File: config.mk
export PLATFORM = ihp-sg13g2
export DESIGN_NAME = mcore_mem_req_net_adapter
export DESIGN_NICKNAME = d
export VERILOG_FILES = /design/src/rtl/mcore_mem_req_net_adapter.sv
export SDC_FILE = /design/constraint.sdc
export NUM_CORES = 1
export LEC_CHECK = 0
export BUFFER_PORTS_ARGS = -buffer_cell sg13g2_buf_2
export CORE_ASPECT_RATIO = 1.4
export CORE_MARGIN = 20
export CORE_UTILIZATION = 45
export DETAILED_ROUTE_END_ITERATION = 6
export GPL_ROUTABILITY_DRIVEN = 1
export GPL_TIMING_DRIVEN = 0
export PLACE_DENSITY = 0.74
export SETUP_SLACK_MARGIN = 0.5
export SLEW_MARGIN = 30
export SYNTH_ARGS = -nofsm -noshare
export SYNTH_HDL_FRONTEND = slang
export SYNTH_SLANG_ARGS = --single-unit
File: constraint.sdc
create_clock -name clk -period 1.82 [get_ports clk]
set_input_delay 0.546 -clock clk [delete_from_list [all_inputs] [get_ports clk]]
set_output_delay 0.546 -clock clk [all_outputs]
set_load 0.005 [all_outputs]
File: src/rtl/mcore_mem_req_net_adapter.sv
// rtl/mcore_mem_req_net_adapter.sv - buffered memory-request to network-message adapter
//
// Ports:
//   clk, reset (async, active-low)
//   mode, domain        : request attributes, captured with each accepted request
//   mem_req_val/rdy/msg : memory request {type, opaque, addr, len, data}
//   net_val/rdy         : network handshake for the head queue entry
//   net_msg_control     : {dest, src, seq opaque, {req_domain, type, opaque', addr, len}}
//   net_msg_data        : data field of the head entry
//   net_domain          : domain captured with the head entry
module mcore_mem_req_net_adapter #(
  parameter int          p_net_src           = 0,
  parameter int          p_num_ports         = 4,
  parameter int          p_mem_opaque_nbits  = 8,
  parameter int          p_mem_addr_nbits    = 32,
  parameter int          p_mem_data_nbits    = 32,
  parameter int          p_net_opaque_nbits  = 4,
  parameter int          p_net_srcdest_nbits = 3,
  parameter int          p_cacheline_nwords  = 4,
  parameter int          p_single_bank       = 0,
  parameter int          p_num_banks         = 2,
  parameter int          p_dest_mode         = 0,
  parameter logic [31:0] p_inst_boundary     = 32'h4000,
  parameter logic [31:0] p_data_boundary     = 32'hc000,
  parameter int          p_queue_depth       = 2,
  localparam int LEN_W  = $clog2(p_mem_data_nbits / 8),
  localparam int MSG_W  = 3 + p_mem_opaque_nbits + p_mem_addr_nbits + LEN_W + p_mem_data_nbits,
  localparam int CTRL_W = MSG_W - p_mem_data_nbits + 1 + p_net_opaque_nbits + 2 * p_net_srcdest_nbits
) (
  input  logic                        clk,
  input  logic                        reset,
  input  logic                        mode,
  input  logic                        domain,
  input  logic                        mem_req_val,
  output logic                        mem_req_rdy,
  input  logic [MSG_W-1:0]            mem_req_msg,
  output logic                        net_val,
  input  logic                        net_rdy,
  output logic [CTRL_W-1:0]           net_msg_control,
  output logic [p_mem_data_nbits-1:0] net_msg_data,
  output logic                        net_domain
);

  localparam int MO     = p_mem_opaque_nbits;
  localparam int MA     = p_mem_addr_nbits;
  localparam int MD     = p_mem_data_nbits;
  localparam int NO     = p_net_opaque_nbits;
  localparam int NS     = p_net_srcdest_nbits;
  localparam int LSB    = 2 + $clog2(p_cacheline_nwords);
  localparam int BANK_W = (p_num_banks > 1) ? $clog2(p_num_banks) : 1;
  localparam int PTR_W  = (p_queue_depth > 1) ? $clog2(p_queue_depth) : 1;
  localparam int CNT_W  = $clog2(p_queue_depth + 1);

  localparam logic [NS-1:0] SRC    = NS'(p_net_src);
  localparam logic [MA-1:0] INST_B = MA'(p_inst_boundary);
  localparam logic [MA-1:0] DATA_B = MA'(p_data_boundary);

  typedef enum logic [1:0] {S_IDLE, S_BUSY, S_DRAIN} state_t;

  state_t             state, state_next;
  logic               last_domain;
  logic               rst_done;
  logic [NO-1:0]      seq;
  logic [CNT_W-1:0]   count;
  logic [PTR_W-1:0]   head, tail;
  logic               enq, deq, full, empty;

  logic [CTRL_W-1:0]  q_ctrl [p_queue_depth];
  logic [MD-1:0]      q_data [p_queue_depth];
  logic               q_dom  [p_queue_depth];

  logic [2:0]         req_type;
  logic [MO-1:0]      req_opaque;
  logic [MA-1:0]      req_addr;
  logic [LEN_W-1:0]   req_len;
  logic [MD-1:0]      req_data;
  logic [NS-1:0]      dest;
  logic [CTRL_W-1:0]  ctrl_in;
  logic               unused_inputs;

  assign req_type   = mem_req_msg[MSG_W-1 -: 3];
  assign req_opaque = mem_req_msg[MD+LEN_W+MA +: MO];
  assign req_addr   = mem_req_msg[MD+LEN_W +: MA];
  assign req_len    = mem_req_msg[MD +: LEN_W];
  assign req_data   = mem_req_msg[MD-1:0];

  // The top opaque bits are replaced by the source id, so the originals are dropped.
  assign unused_inputs = ^{req_opaque[MO-1 -: NS], mode};

  always_comb begin
    dest = '0;
    if (p_single_bank == 0) begin
      if (p_dest_mode == 1) begin
        if (p_num_banks > 1) dest = NS'(req_addr[LSB +: BANK_W]);
      end else if (mode) begin
        dest = (req_addr < DATA_B) ? '0 : NS'(1);
      end else begin
        dest = (req_addr < INST_B) ? '0 : NS'(1);
      end
    end
  end

  assign ctrl_in = {dest, SRC, seq, SRC[0], req_type, SRC, req_opaque[MO-NS-1:0], req_addr, req_len};

  assign full  = (count == CNT_W'(p_queue_depth));
  assign empty = (count == '0);
  assign enq   = mem_req_val && mem_req_rdy;
  assign deq   = net_val && net_rdy;

  // A request of the other domain is held off until every older entry has left.
  // rst_done keeps rdy low while reset is asserted and for the first edge after release.
  always_comb begin
    state_next  = state;
    mem_req_rdy = 1'b0;
    case (state)
      S_IDLE: begin
        mem_req_rdy = rst_done && !full;
        if (enq) state_next = S_BUSY;
      end
      S_BUSY: begin
        mem_req_rdy = rst_done && !full && (domain == last_domain);
        if (mem_req_val && (domain != last_domain)) begin
          state_next = (deq && count == CNT_W'(1)) ? S_IDLE : S_DRAIN;
        end else if (!enq && deq && count == CNT_W'(1)) begin
          state_next = S_IDLE;
        end
      end
      S_DRAIN: begin
        if (empty || (deq && count == CNT_W'(1))) state_next = S_IDLE;
      end
      default: state_next = S_IDLE;
    endcase
  end

  always_ff @(posedge clk or negedge reset) begin
    if (!reset) state <= S_IDLE;
    else        state <= state_next;
  end

  always_ff @(posedge clk or negedge reset) begin
    if (!reset) begin
      rst_done    <= 1'b0;
      last_domain <= 1'b0;
      seq         <= '0;
      count       <= '0;
      head        <= '0;
      tail        <= '0;
    end else begin
      rst_done <= 1'b1;
      if (enq && state == S_IDLE) last_domain <= domain;
      if (enq) begin
        seq  <= seq + NO'(1);
        tail <= (tail == PTR_W'(p_queue_depth - 1)) ? '0 : tail + PTR_W'(1);
      end
      if (deq) head <= (head == PTR_W'(p_queue_depth - 1)) ? '0 : head + PTR_W'(1);
      case ({enq, deq})
        2'b10:   count <= count + CNT_W'(1);
        2'b01:   count <= count - CNT_W'(1);
        default: count <= count;
      endcase
    end
  end

  // Entry storage needs no reset: outputs are masked whenever the queue is empty.
  always_ff @(posedge clk) begin
    if (enq) begin
      q_ctrl[tail] <= ctrl_in;
      q_data[tail] <= req_data;
      q_dom[tail]  <= domain;
    end
  end

  assign net_val         = !empty;
  assign net_msg_control = empty ? '0 : q_ctrl[head];
  assign net_msg_data    = empty ? '0 : q_data[head];
  assign net_domain      = empty ? 1'b0 : q_dom[head];

endmodule

File: ihp-sg13g2_excerpts/config.mk
# From ihp-sg13g2/config.mk (excerpt)
# The design's config.mk overrides what is set with ?=.
export DONT_USE_CELLS += \
sg13g2_lgcp_1 \
sg13g2_sighold \
sg13g2_slgcp_1 \
sg13g2_dfrbp_2
export IO_PLACER_V ?= Metal2
export IO_PLACER_H ?= Metal3
export MIN_ROUTING_LAYER    ?= Metal2
export MAX_ROUTING_LAYER    ?= Metal5
File: ihp-sg13g2_excerpts/tech.lef
# From ihp-sg13g2/lef/sg13g2_tech.lef (excerpt)
LAYER Metal1
  TYPE ROUTING ;
  DIRECTION HORIZONTAL ;
  PITCH 0.42 ;
  WIDTH 0.16 ;
END Metal1
LAYER Metal2
  TYPE ROUTING ;
  DIRECTION VERTICAL ;
  PITCH 0.48 ;
  WIDTH 0.20 ;
END Metal2
LAYER Metal3
  TYPE ROUTING ;
  DIRECTION HORIZONTAL ;
  PITCH 0.42 ;
  WIDTH 0.20 ;
END Metal3
LAYER Metal4
  TYPE ROUTING ;
  DIRECTION VERTICAL ;
  PITCH 0.48 ;
  WIDTH 0.20 ;
END Metal4
LAYER Metal5
  TYPE ROUTING ;
  DIRECTION HORIZONTAL ;
  PITCH 0.42 ;
  WIDTH 0.20 ;
END Metal5
# From ihp-sg13g2/lef/sg13g2_stdcell.lef (excerpt)
SITE CoreSite
  CLASS CORE ;
  SIZE 0.48 BY 3.78 ;
END CoreSite
File: ihp-sg13g2_excerpts/setRC.tcl
# From ihp-sg13g2/setRC.tcl (excerpt)
# Resistance in kohm and capacitance in pF, per um of wire. Final timing uses extracted values instead.
set_layer_rc -layer Metal2 -resistance 2.53519E-03 -capacitance 1.69121E-04
set_layer_rc -layer Metal3 -resistance 1.54329E-03 -capacitance 1.82832E-04
set_layer_rc -layer Metal4 -resistance 6.31424E-04 -capacitance 1.66454E-04
set_layer_rc -layer Metal5 -resistance 6.84051E-04 -capacitance 8.57431E-05
set_wire_rc -signal -resistance 2.07259E-03 -capacitance 1.73072E-04
set_wire_rc -clock -resistance 2.48603E-03 -capacitance 1.44812E-04
File: ihp-sg13g2_excerpts/cells.lib
/* Excerpt of the cell library that the flow read, with its values unchanged. Cells: for some kinds
   of gate, the type with the most instances after synthesis (run 1). It also covers part of the
   worst setup path after synthesis (run 1). Some of that path's arcs have their delay table, with
   only the index points near the path's slews and loads. Of an arc's conditions, only those that
   set its delay on the path are kept. Everything else is left out. */
/* ihp-sg13g2/lib/sg13g2_stdcell_typ_1p20V_25C.lib */
library (sg13g2_stdcell_typ_1p20V_25C) {
  delay_model : table_lookup;
  capacitive_load_unit (1,pf);
  leakage_power_unit : "1pW";
  time_unit : "1ns";
  voltage_unit : "1V";
  nom_temperature : 25;
  nom_voltage : 1.2;
  operating_conditions (sg13g2_stdcell_typ_1p20V_25C) {
    process : 1;
    temperature : 25;
    voltage : 1.2;
  }
  lu_table_template (TIMING_DELAY_7x7ds1) {
    variable_1 : input_net_transition;
    variable_2 : total_output_net_capacitance;
  }
  cell (sg13g2_a21oi_1) {
    area : 9.072;
    cell_leakage_power : 114.477;
    pin (Y) {
      direction : "output";
      function : "!((A1*A2)+B1)";
      max_capacitance : 0.3;
    }
    pin (A1) {
      direction : "input";
      capacitance : 0.00301392;
    }
    pin (A2) {
      direction : "input";
      capacitance : 0.00304949;
    }
    pin (B1) {
      direction : "input";
      capacitance : 0.00287829;
    }
  }
  cell (sg13g2_buf_16) {
    area : 45.36;
    pin (X) {
      direction : "output";
      function : "A";
      max_capacitance : 4.8;
      timing () {
        related_pin : "A";
        timing_sense : positive_unate;
        timing_type : combinational;
        cell_fall (TIMING_DELAY_7x7ds1) {
          index_1 ("0.0186, 0.0966");
          index_2 ("0.001, 0.3744, 0.624");
          values ( \
            "0.0631229, 0.12956, 0.165312", \
            "0.100157, 0.167888, 0.203552" \
          );
        }
      }
    }
    pin (A) {
      direction : "input";
      capacitance : 0.0170499;
    }
  }
  cell (sg13g2_dfrbpq_1) {
    area : 48.9888;
    cell_leakage_power : 510.516;
    pin (Q) {
      direction : "output";
      function : "IQ";
      max_capacitance : 0.3;
    }
    pin (CLK) {
      direction : "input";
      capacitance : 0.00276968;
    }
    pin (D) {
      direction : "input";
      capacitance : 0.00141962;
    }
    pin (RESET_B) {
      direction : "input";
      capacitance : 0.00508666;
    }
    ff (IQ,IQN) {
      clear : "RESET_B'";
      clocked_on : "CLK";
      next_state : "D";
    }
  }
  cell (sg13g2_mux2_1) {
    area : 18.144;
    cell_leakage_power : 246.339;
    pin (X) {
      direction : "output";
      function : "(!S*A0)+(S*A1)";
      max_capacitance : 0.3;
      timing () {
        related_pin : "S";
        timing_sense : negative_unate;
        timing_type : combinational;
        when : "(A0 * !A1)";
        cell_rise (TIMING_DELAY_7x7ds1) {
          index_1 ("0.0186, 0.0966, 0.174");
          index_2 ("0.001, 0.0234");
          values ( \
            "0.115562, 0.184804", \
            "0.148863, 0.218209", \
            "0.169573, 0.238893" \
          );
        }
      }
    }
    pin (A0) {
      direction : "input";
      capacitance : 0.00278055;
    }
    pin (A1) {
      direction : "input";
      capacitance : 0.00288461;
    }
    pin (S) {
      direction : "input";
      capacitance : 0.00505031;
    }
  }
  cell (sg13g2_nand2_1) {
    area : 7.2576;
    cell_leakage_power : 81.2456;
    pin (Y) {
      direction : "output";
      function : "!(A*B)";
      max_capacitance : 0.3;
    }
    pin (A) {
      direction : "input";
      capacitance : 0.00288593;
    }
    pin (B) {
      direction : "input";
      capacitance : 0.00297812;
    }
  }
  cell (sg13g2_nand2_2) {
    area : 10.8864;
    pin (Y) {
      direction : "output";
      function : "!(A*B)";
      max_capacitance : 0.6;
      timing () {
        related_pin : "B";
        timing_sense : negative_unate;
        timing_type : combinational;
        cell_fall (TIMING_DELAY_7x7ds1) {
          index_1 ("0.0186, 0.0966");
          index_2 ("0.001, 0.0468, 0.078");
          values ( \
            "0.0335398, 0.133185, 0.199677", \
            "0.0573555, 0.170153, 0.237361" \
          );
        }
      }
    }
    pin (A) {
      direction : "input";
      capacitance : 0.00559162;
    }
    pin (B) {
      direction : "input";
      capacitance : 0.00571313;
    }
  }
  cell (sg13g2_xor2_1) {
    area : 14.5152;
    pin (X) {
      direction : "output";
      function : "(A^B)";
      max_capacitance : 0.3;
      timing () {
        related_pin : "A";
        timing_sense : positive_unate;
        timing_type : combinational;
        when : "!B";
        cell_fall (TIMING_DELAY_7x7ds1) {
          index_1 ("0.0186, 0.0966");
          index_2 ("0.001, 0.0234");
          values ( \
            "0.0876569, 0.14919", \
            "0.116582, 0.179129" \
          );
        }
      }
    }
    pin (A) {
      direction : "input";
      capacitance : 0.00574527;
    }
    pin (B) {
      direction : "input";
      capacitance : 0.00513561;
    }
  }
}
## Word level (Yosys, flattened, before mapping)

Memory sizes are Yosys's and may differ from the RTL's.
Index checks and enable logic that the tools add are counted.
Widths: inputs -> output; s select.

| cells by class | value |
|---|---|
| $add $sub $neg | 5 |
| $lt $le $gt $ge | 2 |
| equality and inequality tests | 11 |
| muxes and demuxes | 18 |
| reductions and logical operators | 17 |

Operator list:

| operator | count |
|---|---|
| $mux 56 | 1 |
| $lt 32x15->1 const B | 1 |
| $lt 32x16->1 const B | 1 |
| $mux 32 | 1 |
| $mux 2 | 5 |
| $logic_and 1x1->1 | 9 |
| $mux 1 | 8 |
| $eq 2x1->1 const B | 3 |
| $eq 2x2->1 const B | 3 |
| $pmux 2 s3 | 1 |
| $add 4x1->4 const B | 1 |
| $logic_not 2->1 | 2 |
| $ne 2x2->1 const B | 2 |
| $pmux 2 s2 | 1 |
| $logic_not 1->1 | 3 |
| $ne 3x3->1 const B | 1 |
| $reduce_and 3->1 | 1 |
| $add 1x1->1 const B | 2 |
| $add 2x1->2 const B | 1 |
| $pmux 1 s2 | 1 |
| $reduce_bool 2->1 | 1 |
| $sub 2x1->2 const B | 1 |
| $eq 1x1->1 | 1 |
| $logic_or 1x1->1 | 1 |
| $ne 1x1->1 | 1 |

| storage, ports and cells | value |
|---|---|
| bits in registers | 12 |
| bits in writable memories | 160 |
| input bits | 83 |
| output and inout bits | 91 |
| word-level logic and storage cells | 63 |
| memories kept | 3 |

Memories:

| name | words | width | read ports | clocked after Yosys merged registers in | write ports | RTL line | RTL |
|---|---|---|---|---|---|---|---|
| q_ctrl | 2 | 47 | 1 | 0 | 1 | 68 | `logic [CTRL_W-1:0] q_ctrl [p_queue_depth];` |
| q_data | 2 | 32 | 1 | 0 | 1 | 69 | `logic [MD-1:0] q_data [p_queue_depth];` |
| q_dom | 2 | 1 | 1 | 0 | 1 | 70 | `logic q_dom [p_queue_depth];` |

## Depth between registers and ports, before layout

Gate-level depths: netlist (run 1).

| logic depth | value |
|---|---|
| depth in word-level cells | 12 |
| depth in mapped cells | 7 |

## Worst setup path before layout (run 1)

OpenSTA, ideal clock, no wires.

| timing path | value |
|---|---|
| path type | in2reg |
| start point | input domain |
| end point | memory q_ctrl[1][0] (netlist bit) |
| library setup time | 0.118 ns |
| data arrival time | 1.356 ns |
| setup slack | 0.346 ns |
| cell stages on the path | 7 |
| buffers on the path | 3 |
| path through | xor2_1 > a221oi_1 > buf_4 > nand2_2 > buf_16 > buf_16 > mux2_1 |

| on the way | value |
|---|---|
| word-level cells in the longest chain between the ends | 6 |

RTL lines:

| what | RTL line | RTL |
|---|---|---|
| start: declaration | 33 | `input logic domain,` |
| $eq 1x1->1 | 121 | `mem_req_rdy = rst_done && !full && (domain == last_domain);` |
| $logic_and 1x1->1 | 121 |  |
| $pmux 1 s2 | 115 | `case (state)` |
| $logic_and 1x1->1 | 107 | `assign enq = mem_req_val && mem_req_rdy;` |
| $mux 1 | 166 | `if (enq) begin` |
| $mux 1 (implied by the code) | 167 | `q_ctrl[tail] <= ctrl_in;` |
| end: declaration | 68 |  |

Every way passes these cells.

## Worst setup path in the final report (run 1)

| timing path | value |
|---|---|
| start point | register head |
| end point | output net_msg_data[16] |

| on the way | value |
|---|---|
| word-level cells in the longest chain between the ends | 2 |

RTL lines:

| what | RTL line | RTL |
|---|---|---|
| start: declaration | 65 | `logic [PTR_W-1:0] head, tail;` |
| start signal: assignment | 155 | `if (deq) head <= (head == PTR_W'(p_queue_depth - 1)) ? '0 : head + PTR_W'(1);` |
| $mem_v2 2x32 | - |  |
| $mux 32 | 175 | `assign net_msg_data = empty ? '0 : q_data[head];` |
| end: declaration | 40 | `output logic [p_mem_data_nbits-1:0] net_msg_data,` |

Every way passes these cells.

## The excerpt's cells in the synthesized netlist (run 1)

Instances and area:

| cell type | count | total area (um^2) |
|---|---|---|
| dfrbpq_1 | 172 | 8426.1 |
| mux2_1 | 161 | 2921.2 |
| a21oi_1 | 83 | 753.0 |
| nand2_1 | 83 | 602.4 |
| buf_16 | 18 | 816.5 |
| xor2_1 | 3 | 43.5 |
| nand2_2 | 1 | 10.9 |
| types not in the excerpt (23) | 162 | 1476.9 |
| total | 683 | 15050.4 |

## Worst setup path after synthesis (run 1), arc by arc

OpenSTA, ideal clock, no wires.

| start of the path | value |
|---|---|
| path type | in2reg |
| arrival at the input port | 0.5460 ns |

Arcs:

| cell type | timing arc | transitions | input transition (ns) | load capacitance (pF) | cell delay (ns) |
|---|---|---|---|---|---|
| xor2_1 | A to X | fall to fall | 0.0000 | 0.0112 | 0.1087 |
| a221oi_1 | B2 to Y | fall to rise | 0.0870 | 0.0039 | 0.1584 |
| buf_4 | A to X | rise to rise | 0.1204 | 0.0338 | 0.1491 |
| nand2_2 | B to Y | rise to fall | 0.0537 | 0.0168 | 0.0806 |
| buf_16 | A to X | fall to fall | 0.0681 | 0.1341 | 0.1106 |
| buf_16 | A to X | fall to fall | 0.0420 | 0.0500 | 0.0830 |
| mux2_1 | S to X | fall to rise | 0.0260 | 0.0014 | 0.1200 |

| end of the path | value |
|---|---|
| data arrival time | 1.3563 ns |
| data required time | 1.7022 ns |
| setup slack | 0.3458 ns |

==> impl_results.md, run 1 <==
* Outcome: finished with violations
* Failing checks: max-fanout violations
* Synth Instances at 683
* Delay-heaviest family, CP: buffers and inverters
* Worst rel slew slack at 89.9%
* Syn Std Cell Area at 15100 um^2
* Post-synth top area cell: dfrbpq_1
* Power Density at 850 nW/um^2
* Crit path cell chain: buf_8 > buf_16 > buf_16 > buf_2 > buf_8 > nand2_1 > a21oi_2 > buf_2
* Yosys warnings at 1
* Critical path type: flop to output port
* Avg Cell Area, Syn at 22.0 um^2
* H-Tree Depth at 5
* Starting DRT DRC Count at 222
* Synth Flop Type: dfrbpq_1
* Share of power burned in registers at 42.7%
* Count of port buffers added during placement at 160
* Req. time, crit path at 1.27 ns
* Final setup fails at 0
* Setup crit start kind: flop
* Fillers at 1364
* Layout area overhead at 52.4%
* Max Freq at 562 MHz
* 1st-pass router iterations at 4
* CTS buffer count at 49
* Sink Count at 172
* Dpl hpwl at 22.6 mm
* Max-Cap Viols at 0
* Worst Tran Pin Value at 0.253 ns
* Share of cells above drive strength 1 at 38.1%
* Die width at 195 um
* Slowest-stage cell, CP: dfrbpq_1
* Yosys top cell area share at 56.0%
* Seq/Total Area, Yosys at 56.0%
* Number of stages on the worst hold path at 1
* Comb power frac at 37.3%
* P_leak at 858 nW
* Crit. End Element: output port
* Register bit count reported by yosys at 172
* Critical Path Max Stage Delay at 0.18 ns
* Largest net degree at the start of global routing at 17
* Worst hold-check path type: flop to flop
* Count of final hold-check violations at 0
* Clk pwr share at 19.9%
* Worst Path Max Fanout at 8
* Final Skew at 0.00856 ns
* Vias in the first global route at 6621
* Initial antenna violation count at 0
* Worst hold endpoint: tail$_DFFE_PN0P_
* Hold path start: tail$_DFFE_PN0P_
* WL/cell at 27.4 um
* Insertion delay to the later sink of the worst-skew pair at 0.37 ns
* Antenna Nets Post-Route at 0
* Via count at 6011
* GPL Wtd Cong at 0.559
* Max-fanout violation count at 1
* Cell row count at 56
* Via density at 5.16
* Die area at 49900 um^2
* Switching portion of total power at 23.5%
* Worst Reg-to-Reg Cells at 11
* Net Sw Power at 4.59 mW
* Synth cell types at 30
* DRT Wirelength at 31.9 mm
* Worst flop-to-flop path endpoint: q_ctrl[0][19]$_DFFE_PP_
* Synth area leaders: dfrbpq_1, mux2_1, buf_16
* Initial Util at 46.1%
* Boundary Pins at 174
* Unrepaired setup endpoints after global routing: yes
* Clock root buffer: buf_8
* CTS tree: done
* Internal power at 14.9 mW
* Final Critical Period at 1.78 ns
* WP buf/inv at 6
* Fin. max-slew vios at 0
* R2R Setup Slk at 0.42 ns
* Worst R2R Start: last_domain$_DFFE_PN0P_
* Final period util at 97.8%
* Nets at 1237
* VDD IR max at 40.1 mV
* First-pass GRT wire length at 47.1 mm
* Overflow after GRT at 0
* Core area at 32600 um^2
* Tapcell Cnt at 0
* Die Span Y at 256 um
* Worst-path clk slew at 0.03 ns
* Cts-stage hold buffer count at 0
* Fin Hold WS at 0.294 ns
* Worst Path Arrival at 1.23 ns
* Fin util at 70.3%
* Antenna diodes at 0
* DRC violations left at 0
* GRT Util Overall at 8.37%
* Clk buf depth at 3
==> synth_stat cells (all sizes together) (2+ instances only) <==
| master | number |
|---|---|
| nand3b | 2 |
| nand2 | 84 |
| o21ai | 3 |
| nand2b | 82 |
| dfrbpq | 172 |
| a221oi | 2 |
| buf | 58 |
| xnor2 | 4 |
| nor2 | 4 |
| nor4 | 6 |
| a21oi | 83 |
| xor2 | 3 |
| inv | 5 |
| nand3 | 4 |
| mux2 | 162 |
==> power by group through the flow <==
stage | sequential, mW | clock, mW | combinational, mW
after floorplan | 8.12 | 0 | 3.09
after global placement | 8.28 | 0 | 4.44
after detailed placement | 8.33 | 0 | 4.69
after CTS | 8.30 | 3.93 | 6.23
after global routing | 8.48 | 4.11 | 7.78
final | 8.33 | 3.89 | 7.27
==> per-stage QoR <==
step | std cells | instance area (um^2) | setup TNS [ns] | total power, mW | setup slack [ns]
after floorplan | 851 | 16300 | 0 | 11.2 | 0.367
after global placement | 1011 | 17700 | -3.26 | 12.7 | -0.107
after detailed placement | 1055 | 18100 | -20.76 | 13.0 | -0.281
after CTS | 1140 | 21300 | 0 | 18.5 | 0.0248
after global routing | 1164 | 22900 | -0.844 | 20.4 | -0.0551
final | 1164 | 22900 | 0 | 19.5 | 0.0405
==> metal layers <==
layer,vias to the layer above,track usage (%),routed length [um]
Metal5,-,0,0
Metal4,0,0,162
Metal3,50,12.6,13200
Metal2,2695,22.0,18500
Metal1,3266,-,-
==> registers in the layout (all words and copies together), names as in the netlist <==
| signal | cells |
|---|---|
| state | 2 |
| q_dom | 2 |
| q_ctrl | 94 |
| q_data | 64 |
| head | 1 |
| last_domain | 1 |
| count | 2 |
| tail | 1 |
| rst_done | 1 |
| seq | 4 |
==> what timing repair did <==
action,4_1_cts,5_1_grt
pin swaps,31,20
endpoints found under the setup margin,210,221
setup buffers,24,24
hold endpoints to repair,0,0
resized for setup,209,152
==> placed cells by master, fill, tap and decap left out <==
cell	count
tiehi	161
nand2_2	35
nand2b_1	81
and3_1	1
dfrbpq_2	3
or2_2	1
inv_8	1
buf_2	171
mux2_2	1
nor2_2	2
and4_1	1
buf_1	25
nand2b_2	1
nand3b_1	2
buf_4	3
o21ai_1	3
tielo	9
inv_1	16
xor2_1	3
dfrbpq_1	169
nand2_1	49
a21o_1	1
nor4_2	1
xnor2_1	4
a21oi_1	20
nand4_1	1
a22oi_1	1
mux2_1	161
a21oi_2	63
nor2_1	2
buf_8	83
nor4_1	5
nand3_1	4
buf_16	77
and2_2	1
a221oi_1	2
==> area by class of cell <==
class	count	area (um^2)	area share, %
tie	170	1230	5.38
clock inverter	12	65.3	0.285
inverter	5	39.9	0.174
clock buffer	49	1500	6.56
timing repair buffer	252	4180	18.2
buffer	58	1550	6.74
sequential	172	8430	36.8
multi-input combinational	446	5940	25.9
==> worst max path at each step <==
stage	cells after the start	end	slack [ns]	start
2_1_floorplan	7	q_ctrl[0][0]$_DFFE_PP_	0.37	domain
3_3_place_gp	6	net_msg_data[31]	-0.11	head$_DFFE_PN0P_
3_5_place_dp	8	net_msg_data[29]	-0.28	head$_DFFE_PN0P_
4_1_cts	8	net_msg_data[17]	0.02	head$_DFFE_PN0P_
5_1_grt	8	net_msg_control[33]	-0.06	head$_DFFE_PN0P_
6_report	8	net_msg_data[16]	0.04	head$_DFFE_PN0P_
==> logic make-up after synthesis <==
| logic type | share of synthesized area, % |
|---|---|
| muxes | 19.5 |
| buffers and inverters | 7.69 |
| DFF | 56.0 |
| other | 0.0964 |
| and+or+nand+nor | 10.5 |
| AOI/OAI and AO/OA | 5.53 |
| xor gates and xnor gates | 0.675 |
Power figures use the tool's default switching activity.
==> run 2: changes to the inputs <==
CTS_BUF_LIST = sg13g2_buf_4 sg13g2_buf_8 sg13g2_buf_16   (was not set)
MAX_ROUTING_LAYER = Metal4   (was not set)
==> run 2 against run 1 <==
Compared with the run above:
- the flow still finishes with violations (max-fanout violations)
- register-to-register slack hardly changed
- critical path type unchanged
- clock power hardly changed
- combinational power hardly changed
- wire length hardly changed
- die area stayed put
- critical path depth stayed put
- non-clock buffer count is 1 lower
- total power hardly changed
- global-route usage is 3.3 points higher
- first-iteration DRC count is 13% higher
- sequential power hardly changed
- utilization hardly changed
- critical endpoint is now net_msg_data[14]
==> impl_results.md, run 2 (synthesis results as in run 1) <==
* Outcome: finished with violations
* Failing checks: max-fanout violations
* Sink Count at 172
* Share of power burned in registers at 42.8%
* Internal power at 14.9 mW
* Initial Util at 46.1%
* Most common cell after layout, fill and taps aside: buf_2
* Crit. End Element: output port
* Worst rel slew slack at 90.0%
* Max-Cap Viols at 0
* Fin util at 70.3%
* CTS buffer count at 49
* Net Sw Power at 4.59 mW
* Critical path type: flop to output port
* Via count at 5998
* Crit path cell chain: buf_8 > buf_16 > buf_16 > buf_16 > buf_16 > nand2b_1 > a21oi_2 > buf_2
* Fin. max-slew vios at 0
* Unrepaired setup endpoints after global routing: yes
* Share of cells above drive strength 1 at 38.2%
* Critical Path Max Stage Delay at 0.18 ns
* Cell row count at 56
* Max reg flops at 94
* GPL Wtd Cong at 0.698
* H-Tree Depth at 5
* Fin Hold WS at 0.294 ns
* Finished Layout Cells at 1163
* Req. time, crit path at 1.27 ns
* Insertion delay to the later sink of the worst-skew pair at 0.37 ns
* DRT Wirelength at 31.9 mm
* Clock root buffer: buf_8
* Vias in the first global route at 6648
* Worst Path Max Fanout at 8
* Final setup fails at 0
* TNS Setup at 0 ns
* Max-fanout violation count at 1
* Antenna Nets Post-Route at 0
* Placed Instances at 1055
* Biggest regs: q_ctrl: 94 flops, q_data: 64 flops, seq: 4 flops
* Largest net degree at the start of global routing at 17
* Tapcell Cnt at 0
* Count of final hold-check violations at 0
* Count of port buffers added during placement at 160
* Crit path top cell by count: buf_16
* Die width at 195 um
* Overflow after GRT at 0
* VDD IR max at 40.1 mV
* Worst-path clk slew at 0.03 ns
* Die area at 49900 um^2
* Final Skew at 0.0118 ns
* Worst Tran Pin Value at 0.252 ns
* Initial antenna violation count at 0
* Power Density at 850 nW/um^2
* DRC violations left at 0
* Core area at 32600 um^2
* CTS tree: done
* Fillers at 1365
* GRT Util Overall at 11.6%
* First-pass GRT wire length at 47.1 mm
* Final Critical Period at 1.78 ns
* Clk buf depth at 3
* Antenna diodes at 0
* Starting DRT DRC Count at 251
* Worst Path Arrival at 1.24 ns
* Comb power frac at 37.3%
* Slowest-stage cell, CP: dfrbpq_1
* Nets at 1236
* Die Span Y at 256 um
* 1st-pass router iterations at 4
* Commonest non-fill, non-tap cells in the layout: buf_2, dfrbpq_1, mux2_1, tiehi, buf_8
* Power Total at 19.5 mW
* Biggest register: q_ctrl
* Max Freq at 560 MHz
* Setup crit start kind: flop
* Boundary Pins at 174
* WL/cell at 27.4 um
* P_leak at 858 nW
* Switching portion of total power at 23.5%
* Final period util at 98.0%
* Worst hold-check path type: flop to flop
* Dpl hpwl at 22.6 mm
* Clk pwr share at 20.0%
* Layout area overhead at 52.4%
* Via density at 5.16
## run 2: changes by cell type in the layout (fill, tap and decap cells not counted), sizes merged
cell / previous run / this run
buf: 359 / 358
## run 2: layout make-up
cell class,instances,area (um^2),share of cell area [%]
clock buffers,49,1500,6.56
repair buffers,251,4170,18.2
flip-flops and latches,172,8430,36.8
tie cells,170,1230,5.38
multi-input cells,446,5940,25.9
clock inverters,12,65.3,0.285
plain buffers,58,1550,6.74
inverters,5,41.7,0.182
## run 2: per-layer routing
layer	vias up	part of all wire, %	routed length [um]	global-route usage (%)
Metal3	61	41	13200	12.6
Metal5	-	0	0	-
Metal4	0	0.88	282	0
Metal1	3262	-	-	-
Metal2	2675	58	18400	22.0
## run 2: final timing paths
path	startpoint	to	slack [ns]	cells after the start
worst max-delay path	head$_DFFE_PN0P_	net_msg_data[14]	0.04	8
worst max register to register	last_domain$_DFFE_PN0P_	q_ctrl[0][19]$_DFFE_PP_	0.42	11
worst min register to register	tail$_DFFE_PN0P_	tail$_DFFE_PN0P_	0.29	1
worst min-delay path	tail$_DFFE_PN0P_	tail$_DFFE_PN0P_	0.29	1
min in group asynchronous	reset	tail$_DFFE_PN0P_	0.51	2
max in group asynchronous	reset	head$_DFFE_PN0P_	1.16	2
## run 2: metrics by stage
stage                     instance area [um^2]  worst slack [ns]
after floorplan                          16300             0.367
after detailed placement                 18100            -0.281
after CTS                                21300            0.0248
after global placement                   17700            -0.107
final                                    22900            0.0357
after global routing                     22900           -0.0513
## run 2: timing repair
action / in CTS / in global routing
gates cloned: 0 / 0
endpoints found under the setup margin: 210 / 221
hold endpoints to repair: 0 / 0
hold buffers: 0 / 0
setup buffers: 24 / 23
pin swaps: 31 / 21
gates resized for setup: 209 / 154
## run 2: power groups by stage
stage | Clock, mW | Combinational (mW) | Sequential (mW)
after global routing | 4.12 | 7.78 | 8.48
final | 3.89 | 7.27 | 8.33
after floorplan | 0 | 3.09 | 8.12
after CTS | 3.93 | 6.23 | 8.30
after global placement | 0 | 4.44 | 8.28
after detailed placement | 0 | 4.69 | 8.33
## run 2: worst max-delay path: cells and delay by family, from the launching register on
family | cells | cell delay, ns
buf+inv | 6 | 0.49
flops | 1 | 0.18
simple gates | 1 | 0.10
compound gates | 1 | 0.09
